`config.mk`:
```
export PLATFORM = asap7
export DESIGN_NAME = ctrl_pipe
export DESIGN_NICKNAME = d
export VERILOG_FILES = /design/src/rtl/core_pkg.sv /design/src/rtl/ctrl_stage_reg.sv /design/src/rtl/ctrl_pipe.sv
export SDC_FILE = /design/constraint.sdc
export NUM_CORES = 1
export LEC_CHECK = 0
export BUFFER_PORTS_ARGS = -buffer_cell BUFx2_ASAP7_75t_R
export CORE_MARGIN = 1
export CORE_UTILIZATION = 35
export CORNER = BC
export CTS_BUF_LIST = BUFx16f_ASAP7_75t_R
export DETAILED_ROUTE_END_ITERATION = 8
export SYNTH_ARGS = -nofsm -noshare
export SYNTH_HDL_FRONTEND = slang
export SYNTH_SLANG_ARGS = --single-unit
```
`constraint.sdc`:
```
# times in ps, capacitances in fF
create_clock -name clk -period 200 [get_ports clk]
set_input_delay 20 -clock clk [delete_from_list [all_inputs] [get_ports clk]]
set_output_delay 20 -clock clk [all_outputs]
set_load 2 [all_outputs]
```
`src/rtl/core_pkg.sv`:
```
// Shared definitions for the RV32I core control path.
// Holds opcode and branch funct3 constants plus the packed control words
// carried by the E, M and W pipeline stages.
package core_pkg;

  // Opcodes
  localparam logic [6:0] LOAD   = 7'b0000011;
  localparam logic [6:0] STORE  = 7'b0100011;
  localparam logic [6:0] OPIMM  = 7'b0010011;
  localparam logic [6:0] OP     = 7'b0110011;
  localparam logic [6:0] BRANCH = 7'b1100011;
  localparam logic [6:0] JAL    = 7'b1101111;
  localparam logic [6:0] JALR   = 7'b1100111;
  localparam logic [6:0] LUI    = 7'b0110111;

  // Branch funct3 encodings
  localparam logic [2:0] BEQ = 3'b000;
  localparam logic [2:0] BNE = 3'b001;
  localparam logic [2:0] BLT = 3'b100;
  localparam logic [2:0] BGE = 3'b101;

  typedef struct packed {
    logic       valid;
    logic       regWrite;
    logic       memWrite;
    logic [1:0] resultSrc;
    logic [2:0] aluControl;
    logic       aluSrc;
    logic       jump;
    logic       branch;
    logic [2:0] funct3;
    logic       jalr;
  } ctrl_e_t;

  typedef struct packed {
    logic       valid;
    logic       regWrite;
    logic       memWrite;
    logic [1:0] resultSrc;
  } ctrl_m_t;

  typedef struct packed {
    logic       valid;
    logic       regWrite;
    logic [1:0] resultSrc;
  } ctrl_w_t;

endpackage

```
`src/rtl/ctrl_stage_reg.sv`:
```
// Pipeline stage register for control words.
// Ports:
//   clk   - rising-edge clock
//   rst_n - asynchronous active-low reset, clears q
//   clr   - synchronous clear (loads all zeros, i.e. a bubble)
//   d     - next control word
//   q     - registered control word
module ctrl_stage_reg #(
  parameter int unsigned W = 1
) (
  input  logic         clk,
  input  logic         rst_n,
  input  logic         clr,
  input  logic [W-1:0] d,
  output logic [W-1:0] q
);

  always_ff @(posedge clk or negedge rst_n) begin
    if (!rst_n)   q <= '0;
    else if (clr) q <= '0;
    else          q <= d;
  end

endmodule

```
`src/rtl/ctrl_pipe.sv`:
```
// Control-signal pipeline for the 5-stage RV32I core.
// Carries the decode-stage control word through E, M and W, resolves
// branches/jumps in E and counts instructions retiring from W.
// Ports:
//   clk, rst_n                         - clock, async active-low reset
//   ValidD, opD, funct3D, *D controls  - decode-stage control word
//   FlushE                             - bubble the D->E load
//   ZeroE, LessThanE                   - ALU flags for the E instruction
//   *E / *M / *W outputs               - stage control fields
//   PCSrcE, PCTargetSrcE               - PC redirect and target select
//   RetiredW                           - wrapping retired-instruction count
module ctrl_pipe
  import core_pkg::*;
#(
  parameter int unsigned CNT_W = 32
) (
  input  logic             clk,
  input  logic             rst_n,
  input  logic             ValidD,
  input  logic [6:0]       opD,
  input  logic [2:0]       funct3D,
  input  logic             RegWriteD,
  input  logic             MemWriteD,
  input  logic             ALUSrcD,
  input  logic             JumpD,
  input  logic             BranchD,
  input  logic [1:0]       ResultSrcD,
  input  logic [2:0]       ALUControlD,
  input  logic             FlushE,
  input  logic             ZeroE,
  input  logic             LessThanE,
  output logic [2:0]       ALUControlE,
  output logic             ALUSrcE,
  output logic [1:0]       ResultSrcE,
  output logic             RegWriteE,
  output logic             PCSrcE,
  output logic             PCTargetSrcE,
  output logic             RegWriteM,
  output logic             MemWriteM,
  output logic [1:0]       ResultSrcM,
  output logic             RegWriteW,
  output logic [1:0]       ResultSrcW,
  output logic [CNT_W-1:0] RetiredW
);

  ctrl_e_t dE, qE;
  ctrl_m_t dM, qM;
  ctrl_w_t dW, qW;
  logic    clrE;
  logic    branchCond;
  logic [CNT_W-1:0] retiredCnt;

  // Invalid D words are squashed to zero so every E field of a bubble is 0.
  assign clrE = FlushE | ~ValidD;

  always_comb begin
    dE            = '0;
    dE.valid      = ValidD;
    dE.regWrite   = RegWriteD;
    dE.memWrite   = MemWriteD;
    dE.resultSrc  = ResultSrcD;
    dE.aluControl = ALUControlD;
    dE.aluSrc     = ALUSrcD;
    dE.jump       = JumpD;
    dE.branch     = BranchD;
    dE.funct3     = funct3D;
    dE.jalr       = (opD == JALR);
  end

  always_comb begin
    dM           = '0;
    dM.valid     = qE.valid;
    dM.regWrite  = qE.regWrite;
    dM.memWrite  = qE.memWrite;
    dM.resultSrc = qE.resultSrc;
  end

  always_comb begin
    dW           = '0;
    dW.valid     = qM.valid;
    dW.regWrite  = qM.regWrite;
    dW.resultSrc = qM.resultSrc;
  end

  ctrl_stage_reg #(.W($bits(ctrl_e_t))) eReg (
    .clk  (clk),
    .rst_n(rst_n),
    .clr  (clrE),
    .d    (dE),
    .q    (qE)
  );

  ctrl_stage_reg #(.W($bits(ctrl_m_t))) mReg (
    .clk  (clk),
    .rst_n(rst_n),
    .clr  (1'b0),
    .d    (dM),
    .q    (qM)
  );

  ctrl_stage_reg #(.W($bits(ctrl_w_t))) wReg (
    .clk  (clk),
    .rst_n(rst_n),
    .clr  (1'b0),
    .d    (dW),
    .q    (qW)
  );

  // Signed compare flags from the ALU; unsupported funct3 never branches.
  always_comb begin
    branchCond = 1'b0;
    case (qE.funct3)
      BEQ:     branchCond = ZeroE;
      BNE:     branchCond = ~ZeroE;
      BLT:     branchCond = LessThanE;
      BGE:     branchCond = ~LessThanE;
      default: branchCond = 1'b0;
    endcase
  end

  assign PCSrcE       = qE.valid & (qE.jump | (qE.branch & branchCond));
  assign PCTargetSrcE = qE.valid & qE.jalr;

  always_ff @(posedge clk or negedge rst_n) begin
    if (!rst_n)        retiredCnt <= '0;
    else if (qW.valid) retiredCnt <= retiredCnt + CNT_W'(1);
  end

  assign ALUControlE = qE.aluControl;
  assign ALUSrcE     = qE.aluSrc;
  assign ResultSrcE  = qE.resultSrc;
  assign RegWriteE   = qE.regWrite;
  assign RegWriteM   = qM.regWrite;
  assign MemWriteM   = qM.memWrite;
  assign ResultSrcM  = qM.resultSrc;
  assign RegWriteW   = qW.regWrite;
  assign ResultSrcW  = qW.resultSrc;
  assign RetiredW    = retiredCnt;

endmodule

```
==> results of run 1 <==
==> power by group <==
part / switching, µW / internal (µW)
sequential: 16.6 / 307
clock: 165 / 238
combinational: 94.8 / 108
==> flip-flops by register name, indices dropped and copies added, names as in the netlist <==
| signal | count |
|---|---|
| mReg.q | 5 |
| eReg.q | 15 |
| RetiredW | 32 |
| wReg.q | 4 |
==> per-layer routing <==
metal	share of wire, %	wire length, µm	GRT usage [%]
M2	36	231	10.97
M3	50	314	11.66
M4	8.4	53	2.324
M5	5.4	34	2.627
M6	0	0	0
M7	0	0	0
==> worst max-delay path, stage by stage (launching register included) <==
cell and delay (ps):
DFFASRHQNx1 43, OR4x2 34, OR3x2 29, BUFx3 16
OR5x1 34, NOR2x1 11, XNOR2x2 21
==> logic make-up (layout without fill, tap and decap cells) <==
logic type	Yosys count	count (layout)	synth area share, %
DFF	56	56	59.31
AOI/OAI and AO/OA	16	16	5.092
other	1	56	0.1222
buffers and inverters	67	189	9.654
xor gates and xnor gates	19	19	8.717
and+or+nand+nor	64	64	17.11
==> synthesized netlist by cell type <==
library cell / number / share of area, %
BUFx2: 11 / 2.2
XNOR2x2: 12 / 5.4
BUFx6f: 2 / 0.81
AND4x1: 1 / 0.29
AOI22x1: 2 / 0.81
OA21x2: 5 / 1.4
NOR2x1: 12 / 2.9
OR4x1: 7 / 2.0
INVx1: 54 / 6.6
OR2x2: 3 / 0.73
DFFASRHQNx1: 56 / 59
XOR2x2: 2 / 0.90
OR3x4: 3 / 1.1
XNOR2x1: 5 / 2.4
AOI21x1: 4 / 1.3
OR3x1: 8 / 2.0
OR4x2: 3 / 0.98
AND2x2: 6 / 1.5
AND5x1: 1 / 0.33
TIEHIx1: 1 / 0.12
AO21x1: 1 / 0.24
OAI21x1: 4 / 1.3
OR2x4: 1 / 0.33
OR3x2: 3 / 0.86
AND3x1: 13 / 3.2
OR5x1: 3 / 0.98
==> cell usage in the layout (no fill, tap or decap), drive strengths merged <==
cell type,Yosys,layout
XOR2,2,2
NOR2,12,12
AND3,13,13
AOI22,2,2
INV,54,57
BUF,13,132
DFFASRHQN,56,56
OR4,10,10
AO21,1,1
AND4,1,1
OA21,5,5
TIEHI,1,56
OAI21,4,4
AOI21,4,4
OR3,14,14
XNOR2,17,17
AND5,1,1
AND2,6,6
OR5,3,3
OR2,4,4
==> through the flow <==
| stage | power [µW] | instance area (µm²) |
|---|---|---|
| 6_report | 929.1 | 51.25 |
| 5_1_grt | 960.6 | 51.25 |
| 4_1_cts | 939.0 | 51.13 |
| 3_5_place_dp | 527.6 | 47.85 |
| 3_3_place_gp | 526.0 | 47.85 |
| 2_1_floorplan | 439.1 | 38.20 |
==> repair_timing <==
| action | CTS | global route |
|---|---|---|
| endpoints found under the setup margin | 15 | 19 |
| gates resized for setup | 3 | 2 |
| endpoints found under the hold margin | 14 | 0 |
| setup buffers | 2 | 1 |
| pin swaps | 7 | 2 |
| hold buffers | 15 | 0 |
==> layout make-up <==
type,count,area (µm²)
Fill cell,548,49.09
Sequential cell,56,21.23
Multi-Input combinational cell,99,11.21
Timing Repair Buffer,127,9.958
Tie cell,56,2.449
Inverter,54,2.362
Tap cell,74,2.158
Clock buffer,5,1.604
Clock inverter,3,0.2770
==> worst max-delay path by stage <==
| stage | endpoint | slack [ps] | startpoint |
|---|---|---|---|
| final | RetiredW[31] | -3 | RetiredW[2] |
| after global routing | RetiredW[31] | -9 | RetiredW[2] |
| after CTS | RetiredW[31] | -5 | RetiredW[2] |
| after floorplan | RetiredW[28] | -26 | RetiredW[0] |
| after global placement | RetiredW[28] | -6 | RetiredW[2] |
| after detailed placement | RetiredW[31] | -7 | RetiredW[2] |
==> metrics.md, run 1 <==
| Metric | Value |
|---|---|
| Status | `complete, but fails checks` |
| Failing checks | `setup timing` |
| Max Clk Rate | `4918 MHz` |
| Remaining DRCs | `0` |
| RD Place Congestion | `between 0.5 and 0.6` |
| Final Skew | `3.025 ps` |
| Power per cell area | `18130 mW/mm²` |
| Worst Setup Start Kind | `flip-flop` |
| First-pass GRT wire length | `approximately 1100 µm` |
| Final Net Count | `between 400 and 500` |
| Post-synthesis cell area | `35.79 µm²` |
| Final worst slack | `-3.347 ps` |
| Starting density of the core | `between 30% and 40%` |
| RSZ-0062 raised after global routing | `true` |
| Die width | `12.11 µm` |
| Overflow after GRT | `0` |
| Crit path kind | `reg -> reg` |
| Proportion of layout cells with a drive suffix above 1 | `44.25%` |
| R2R Setup Slk | `-3 ps` |
| Die area | `146.7 µm²` |
| Skew-Pair Late Insertion Delay | `34 ps` |
| Data required time of the worst path | `roughly 220 ps` |
| CTS buffer count | `5` |
| CTS H-tree lvls | `2` |
| Worst reg2reg startpoint | `RetiredW[2]` |
| Vias | `between 2000 and 2500` |
| CP max FO | `4` |
| Vias in the first global route | `around 2600` |
| Mapped Cells | `~220` |
| Final hold vios | `0` |
| Slew of the pin with the lowest slew margin | `98.22 ps` |
| Final Setup Violations | `3` |
| 1st-pass router iterations | `4` |
| Util after Layout | `between 50% and 60%` |
| Worst EP arrival | `~220 ps` |
| TNS Setup | `-5.386 ps` |
| Sequential-to-total area share from yosys stat | `a little under 60%` |
| Starting DRT DRC Count | `between 60 and 70` |
| DIE HEIGHT | `12.11 µm` |
| Synth-to-layout area growth | `43.18%` |
| Slew HR | `~69%` |
| Worst-path clk slew | `11 ps` |
| Syn avg cell area | `between 0.15 and 0.2 µm²` |
| ANT cells | `0` |
| I/O Pins | `74` |
| CP Capture Type | `flip-flop` |
| HP Class | `in -> async` |
| DP Wirelength | `503.7 µm` |
| Final Cycle Share | `101.7%` |
| Setup WS pre-CTS | `-7.205 ps` |
| LEAKAGE | `0.02756 µW` |
| Worst hold slack | `approximately 1.2 ps` |
| RR Endpoint | `RetiredW[31]` |
| Largest net degree at the start of global routing | `31` |
| Placed cell count | `448` |
| Synth cell types | `26` |
| # clock sinks | `56` |
| Post-route insts no fill | `around 470` |
| #FFs+latches synth | `between 50 and 60` |
| Yosys Warn Count | `1` |
| CTS tree | `built` |
| Max-cap check violation count | `0` |
| Post-Route WL | `634 µm` |
| Slew Limit Fails | `0` |
| Wire length per cell | `around 1.3 µm` |
| VDD IR max | `6140 µV` |
| Worst reg2reg path depth | `6` |
| Post-route ant nets | `0` |
| Fin crit period | `slightly above 200 ps` |
| Core Rows | `37` |
| GRT Overall Usage | `~5.6%` |
| Core region area | `~100 µm²` |
| Via/cell ratio | `5.209` |
| Port Buf Inserts | `73` |
| Max Buffers Root-to-Sink | `2` |
| CTS root buffer | `BUFx16f` |
(Power assumes the default switching activity.)
==> run 2, diff against run 1 <==
- BUFFER_PORTS_ARGS: -buffer_cell BUFx2_ASAP7_75t_R -> default
- DONT_BUFFER_PORTS: default -> 1
==> run 2 against run 1 <==
The flow still finishes with violations (setup timing). Clock skew down 0.34 ps. Combinational power down 17%. Total power down 4.5%. Count of clock-buffer cells in the layout unchanged. Largest cell class unchanged.
==> metrics.md, run 2 (synthesis gave the netlist of run 1 again) <==
| Metric | Value |
|---|---|
| Core Rows | `37 (unchanged)` |
| CP Buf/Inv Count | `1 (unchanged)` |
| Worst path max stage delay | `42 ps (was 43 ps)` |
| CP Capture Type | `flip-flop (unchanged)` |
| Worst reg2reg path depth | `6 (unchanged)` |
| Largest net degree at the start of global routing | `57 (was 31)` |
| Part of the power in the clock network | `44.7% (was 43.4%)` |
| Status | `complete, but fails checks (unchanged)` |
| Post-Route WL | `625 µm (was 634 µm)` |
| Vias in the first global route | `2161 (was 2551)` |
| DP Wirelength | `475.6 µm (was 503.7 µm)` |
| GRT Overall Usage | `5.535% (was 5.620%)` |
| Final hold vios | `0 (unchanged)` |
| Max FFs per register | `32 (unchanged)` |
| Internal power component | `622.1 µW (was 652.7 µW)` |
| Port Buf Inserts | `0 (was 73)` |
| Max-cap check violation count | `0 (unchanged)` |
| Post-route ant nets | `0 (unchanged)` |
| Via/cell ratio | `5.382 (was 5.209)` |
| Fin crit period | `205.1 ps (was 203.3 ps)` |
| TNS Setup | `-13.66 ps (was -5.386 ps)` |
| Crit path kind | `reg -> reg (unchanged)` |
| Slew of the pin with the lowest slew margin | `183.5 ps (was 98.22 ps)` |
| Crit-path cells | `OR4x2 -> OR3x1 -> BUFx6f -> OR3x4 -> OR3x1 -> AOI22x1 (was OR4x2 -> OR3x2 -> BUFx3 -> OR5x1 -> NOR2x1 -> XNOR2x2)` |
| Die width | `12.11 µm (unchanged)` |
| Worst Setup Start Kind | `flip-flop (unchanged)` |
| CTS H-tree lvls | `2 (unchanged)` |
| Failing checks | `setup timing (unchanged)` |
| Max Clk Rate | `4877 MHz (was 4918 MHz)` |
| # clock sinks | `56 (unchanged)` |
| VDD IR max | `7906 µV (was 6140 µV)` |
| LEAKAGE | `0.02360 µW (was 0.02756 µW)` |
| Proportion of layout cells with a drive suffix above 1 | `33.23% (was 44.25%)` |
| Most frequent cells in the layout | `56 x DFFASRHQNx1, 56 x TIEHIx1, 54 x INVx1, 31 x BUFx2, 31 x BUFx3 (was 87 x BUFx2, 56 x DFFASRHQNx1, 56 x TIEHIx1, 54 x INVx1, 38 x BUFx3)` |
| Cell family with most CP delay | `simple AND/OR/NAND/NOR gates (unchanged)` |
| Slew HR | `42.65% (was 69.31%)` |
| Synth-to-layout area growth | `29.73% (was 43.18%)` |
| RD Place Congestion | `0.5336 (was 0.5318)` |
| Worst-path clk slew | `11 ps (about the same)` |
| RSZ-0062 raised after global routing | `true (unchanged)` |
| CTS root buffer | `BUFx16f (unchanged)` |
| DIE HEIGHT | `12.11 µm (unchanged)` |
| Skew-Pair Late Insertion Delay | `33 ps (was 34 ps)` |
| Final worst slack | `-5.056 ps (was -3.347 ps)` |
| Final Cycle Share | `102.5% (was 101.7%)` |
| Final Setup Violations | `6 (was 3)` |
| Psw | `265.3 µW (was 276.5 µW)` |
| Starting density of the core | `35.67% (unchanged)` |
| Max Buffers Root-to-Sink | `2 (unchanged)` |
| 1st-pass router iterations | `3 (was 4)` |
| Sw Ratio | `29.90% (was 29.75%)` |
| CP dominant cell by count | `OR3x1` |
| Worst EP arrival | `222 ps (about the same)` |
| Placed cell area | `42.03 µm² (was 47.85 µm²)` |
| Final Net Count | `362 (was 425)` |
| Starting DRT DRC Count | `42 (was 65)` |
| Slew Limit Fails | `0 (unchanged)` |
| Core region area | `100.3 µm² (unchanged)` |
| Slowest CP cell | `DFFASRHQNx1 (unchanged)` |
| Final Skew | `2.680 ps (was 3.025 ps)` |
| I/O Pins | `74 (unchanged)` |
| Comb power frac | `18.9% (was 21.8%)` |
| Filler cell count | `504 (was 548)` |
| Vias | `2212 (was 2469)` |
| CP max FO | `4 (unchanged)` |
| Final Cell Area | `46.44 µm² (was 51.25 µm²)` |
| Power per cell area | `19110 mW/mm² (was 18130 mW/mm²)` |
| Remaining DRCs | `0 (unchanged)` |
| First-pass GRT wire length | `1036 µm (was 1079 µm)` |
| Cell depth of the worst hold path | `3` |
| HP Class | `in -> reg (was in -> async)` |
| CTS buffer count | `5 (unchanged)` |
| CTS tree | `built (unchanged)` |
| ANT cells | `0 (unchanged)` |
| Wire length per cell | `1.521 µm (was 1.338 µm)` |
| Sequential Power Share | `36.4% (was 34.8%)` |
| Overflow after GRT | `0 (unchanged)` |
| Worst path depth | `6 (unchanged)` |
| Data required time of the worst path | `217 ps (was 218 ps)` |
| Die area | `146.7 µm² (unchanged)` |
==> run 2: worst reg2reg max path: stages (launching register included) <==
cell	delay [ps]
DFFASRHQNx1	42
OR4x2	34
OR3x1	27
BUFx6f	16
OR3x4	34
OR3x1	26
AOI22x1	11
==> run 2: layout make-up <==
type | instances | area, µm² | area share [%]
clock buffers | 5 | 1.604 | 3.454
clock inverters | 3 | 0.2333 | 0.5024
inverters | 54 | 2.362 | 5.086
multi-input cells | 99 | 11.14 | 23.99
flip-flops and latches | 56 | 21.23 | 45.71
well taps | 74 | 2.158 | 4.647
tie cells | 56 | 2.449 | 5.275
repair buffers | 64 | 5.263 | 11.33
==> run 2: per-layer routing <==
layer | track usage (%) | vias up | routed length (µm)
M5 | 2.599 | 0 | 42
M4 | 2.594 | 46 | 57
M3 | 10.81 | 112 | 297
M1 | - | 840 | -
M7 | 0 | - | 0
M6 | 0 | 0 | 0
M2 | 11.33 | 1214 | 228
==> run 2: stage by stage <==
step | worst slack, ps | hold WS [ps] | total power [µW] | util [%] | std cells
6_report | -5.056 | 4.680 | 887.4 | 46.28 | 411
3_3_place_gp | -4.428 | 4.033 | 471.1 | 41.89 | 370
3_5_place_dp | -6.492 | 3.987 | 473.3 | 41.89 | 370
4_1_cts | -4.686 | 4.176 | 895.5 | 46.16 | 411
2_1_floorplan | -25.77 | 3.097 | 439.1 | - | 278
5_1_grt | -9.024 | 3.159 | 917.4 | 46.28 | 411
==> run 2: path summary, 6_finish.rpt <==
path                       slack, ps        start           end
setup reg to reg                  -5  RetiredW[1]  RetiredW[18]
min in group asynchronous         22        rst_n     wReg.q[0]
max in group asynchronous        142        rst_n  RetiredW[23]
hold reg to reg                   30    mReg.q[4]     wReg.q[3]
setup / recovery                  -5  RetiredW[1]  RetiredW[18]
hold / removal                     5       opD[4]     eReg.q[0]
==> run 2: repair_timing <==
item | 4_1_cts | 5_1_grt
cloned | 0 | 0
setup endpoints to repair | 14 | 14
pin swaps | 9 | 1
resized for setup | 1 | 3
setup buffers | 2 | 0
hold buffers | 31 | 0
hold endpoints to repair | 71 | 0
==> run 2: power by group through the flow <==
stage	Combinational, µW	Sequential (µW)	Clock (µW)
3_3_place_gp	142	329	0
5_1_grt	179	325	414
3_5_place_dp	144	330	0
2_1_floorplan	99.3	340	0
6_report	168	323	396
4_1_cts	170	324	402
==> run 3, diff against run 2 <==
- CORE_ASPECT_RATIO: default -> 0.9
==> run 3 against run 2 <==
The flow still finishes with violations (setup timing). Routed wire length increased by 1.8%. Global-route usage decreased by 0.15 points. Non-clock buffer count increased by 9.
==> metrics.md, run 3 (synthesis gave the netlist of run 1 again) <==
| Metric | Value |
|---|---|
| Status | `complete, but fails checks (unchanged)` |
| Failing checks | `setup timing (unchanged)` |
| Die area | `146.8 µm² (was 146.7 µm²)` |
| Die width | `12.66 µm (was 12.11 µm)` |
| Max Buffers Root-to-Sink | `2 (unchanged)` |
| DP Wirelength | `461.9 µm (was 475.6 µm)` |
| Data required time of the worst path | `218 ps (was 217 ps)` |
| Fin crit period | `205.9 ps (was 205.1 ps)` |
| Slowest CP cell | `DFFASRHQNx1 (unchanged)` |
| Crit path kind | `reg -> reg (unchanged)` |
| Worst hold slack | `4.027 ps (was 4.680 ps)` |
| Starting density of the core | `35.79% (was 35.67%)` |
| M2 Track Usage GR | `11.81% (was 11.33%)` |
| Final Skew | `3.612 ps (was 2.680 ps)` |
| VDD IR max | `6954 µV (was 7906 µV)` |
| Sequential Power Share | `36.8% (was 36.4%)` |
| Max Clk Rate | `4856 MHz (was 4877 MHz)` |
| RSZ-0062 raised after global routing | `true (unchanged)` |
| GRT Overall Usage | `5.383% (was 5.535%)` |
| Internal power component | `618.8 µW (was 622.1 µW)` |
| HP Class | `in -> reg (unchanged)` |
| DIE HEIGHT | `11.59 µm (was 12.11 µm)` |
| M3 Use GR | `10.32% (was 10.81%)` |
| Skew-Pair Late Insertion Delay | `33 ps (about the same)` |
| ANT cells | `0 (unchanged)` |
| Core region area | `100.0 µm² (was 100.3 µm²)` |
| Port Buf Inserts | `0 (unchanged)` |
| Post-route ant nets | `0 (unchanged)` |
| Final hold vios | `0 (unchanged)` |
| Part of the power in the clock network | `44.2% (was 44.7%)` |
| Core Rows | `35 (was 37)` |
| Final Cycle Share | `103.0% (was 102.5%)` |
| Worst Setup Start Kind | `flip-flop (unchanged)` |
| Final worst slack | `-5.922 ps (was -5.056 ps)` |
| Max-cap check violation count | `0 (unchanged)` |
| Comb power frac | `19.0% (was 18.9%)` |
| Via/cell ratio | `5.472 (was 5.382)` |
| Proportion of layout cells with a drive suffix above 1 | `35.73% (was 33.23%)` |
| Sw Ratio | `29.42% (was 29.90%)` |
| CTS buffer count | `5 (unchanged)` |
| Slew HR | `41.45% (was 42.65%)` |
| Crit-path cells | `OR4x2 -> OR3x2 -> BUFx3 -> OR3x2 -> OR3x2 -> XNOR2x1 (was OR4x2 -> OR3x1 -> BUFx6f -> OR3x4 -> OR3x1 -> AOI22x1)` |
| Worst path max stage delay | `44 ps (was 42 ps)` |
| Max FFs per register | `32 (unchanged)` |
| Final Net Count | `372 (was 362)` |
| Largest net degree at the start of global routing | `57 (unchanged)` |
| Post-Route WL | `636 µm (was 625 µm)` |
| Overflow after GRT | `0 (unchanged)` |
| # clock sinks | `56 (unchanged)` |
| Wire length per cell | `1.525 µm (was 1.521 µm)` |
| Remaining DRCs | `0 (unchanged)` |
| Filler cell count | `499 (was 504)` |
| Synth-to-layout area growth | `31.93% (was 29.73%)` |
| Top Usage Layer GRT | `M2 (unchanged)` |
| Worst-path clk slew | `13 ps (was 11 ps)` |
| Starting DRT DRC Count | `34 (was 42)` |
| CTS H-tree lvls | `2 (unchanged)` |
| LEAKAGE | `0.02494 µW (was 0.02360 µW)` |
| Slew of the pin with the lowest slew margin | `187.4 ps (was 183.5 ps)` |
| Setup WS pre-CTS | `-15.89 ps (was -6.492 ps)` |
| Power per cell area | `18570 mW/mm² (was 19110 mW/mm²)` |
| Final Setup Violations | `10 (was 6)` |
| M4 GRT Util | `2.644% (was 2.594%)` |
| CP max FO | `6 (was 4)` |
| 1st-pass router iterations | `4 (was 3)` |
| Worst EP arrival | `224 ps (was 222 ps)` |
| CP Capture Type | `flip-flop (unchanged)` |
| CTS root buffer | `BUFx16f (unchanged)` |
| Most frequent cells in the layout | `56 x DFFASRHQNx1, 56 x TIEHIx1, 54 x INVx1, 41 x BUFx3, 31 x BUFx2 (was 56 x DFFASRHQNx1, 56 x TIEHIx1, 54 x INVx1, 31 x BUFx2, 31 x BUFx3)` |
| RD Place Congestion | `0.5145 (was 0.5336)` |
| I/O Pins | `74 (unchanged)` |
| First-pass GRT wire length | `1033 µm (was 1036 µm)` |
| CP dominant cell by count | `OR3x2 (was OR3x1)` |
| Slew Limit Fails | `0 (unchanged)` |
| Vias | `2282 (was 2212)` |
| CTS tree | `built (unchanged)` |
| Vias in the first global route | `2177 (was 2161)` |
| Psw | `258.0 µW (was 265.3 µW)` |
-- run 3: cell types whose count changed in the layout (fill, tap and decap cells not counted), sizes merged --
cell	previous run	this run
BUF	69	78
OR3	14	15
-- run 3: final timing paths --
kind | slack (ps) | startpoint | endpoint | depth (start not counted)
max in group asynchronous | 137 | rst_n | RetiredW[0] | 1
worst min register to register | 31 | mReg.q[4] | wReg.q[3] | 1
worst max-delay path | -6 | RetiredW[1] | RetiredW[27] | 6
worst min-delay path | 4 | opD[4] | eReg.q[0] | 3
min in group asynchronous | 23 | rst_n | RetiredW[14] | 1
worst max register to register | -6 | RetiredW[1] | RetiredW[27] | 6
-- run 3: area by class of cell --
type,count,area (µm²),area share (%)
inverters,54,2.362,5.002
multi-input cells,100,11.37,24.08
repair buffers,73,5.992,12.69
clock inverters,3,0.1750,0.3705
clock buffers,5,1.604,3.396
flip-flops and latches,56,21.23,44.95
tie cells,56,2.449,5.187
well taps,70,2.041,4.322
-- run 3: layer usage --
| layer | part of all wire (%) | routed length, µm | up-vias |
|---|---|---|---|
| M1 | - | - | 864 |
| M2 | 39 | 246 | 1250 |
| M3 | 46 | 294 | 123 |
| M4 | 9.6 | 61 | 45 |
| M5 | 5.2 | 33 | 0 |
| M6 | 0 | 0 | 0 |
| M7 | 0 | 0 | - |
-- run 3: stage by stage --
stage               setup TNS (ps)  instances  instance area (µm²)  utilization (%)  total power (µW)
detailed placement          -145.2        370                42.27            42.26             469.6
CTS                         -18.59        413                46.74            46.73             885.2
floorplan                   -263.3        278                38.20                -             439.1
global route                -52.54        417                47.22            47.22             907.2
global placement            -100.3        370                42.27            42.26             468.7
finish                      -27.82        417                47.22            47.22             876.8
-- run 3: worst max-delay path, delay by kind of cell, from the launching register on --
| family | cells | cell delay, ps |
|---|---|---|
| buffers and inverters | 1 | 17 |
| flip-flops | 1 | 44 |
| XOR/XNOR | 1 | 9 |
| AND/OR/NAND/NOR | 4 | 120 |
-- run 3: power by group through the flow --
stage                     logic [µW]  registers (µW)  clock network [µW]
after floorplan                 99.3             340                   0
after global placement           138             331                   0
after detailed placement         138             332                   0
after CTS                        168             323                 393
after global routing             176             324                 407
final                            167             323                 387
-- run 3: what timing repair did --
| action | in CTS | in global routing |
|---|---|---|
| pin swaps | 12 | 15 |
| gates resized for setup | 3 | 3 |
| endpoints found under the setup margin | 18 | 16 |
| gates cloned | 1 | 0 |
| hold buffers | 31 | 0 |
| endpoints found under the hold margin | 71 | 0 |
| setup buffers | 3 | 4 |
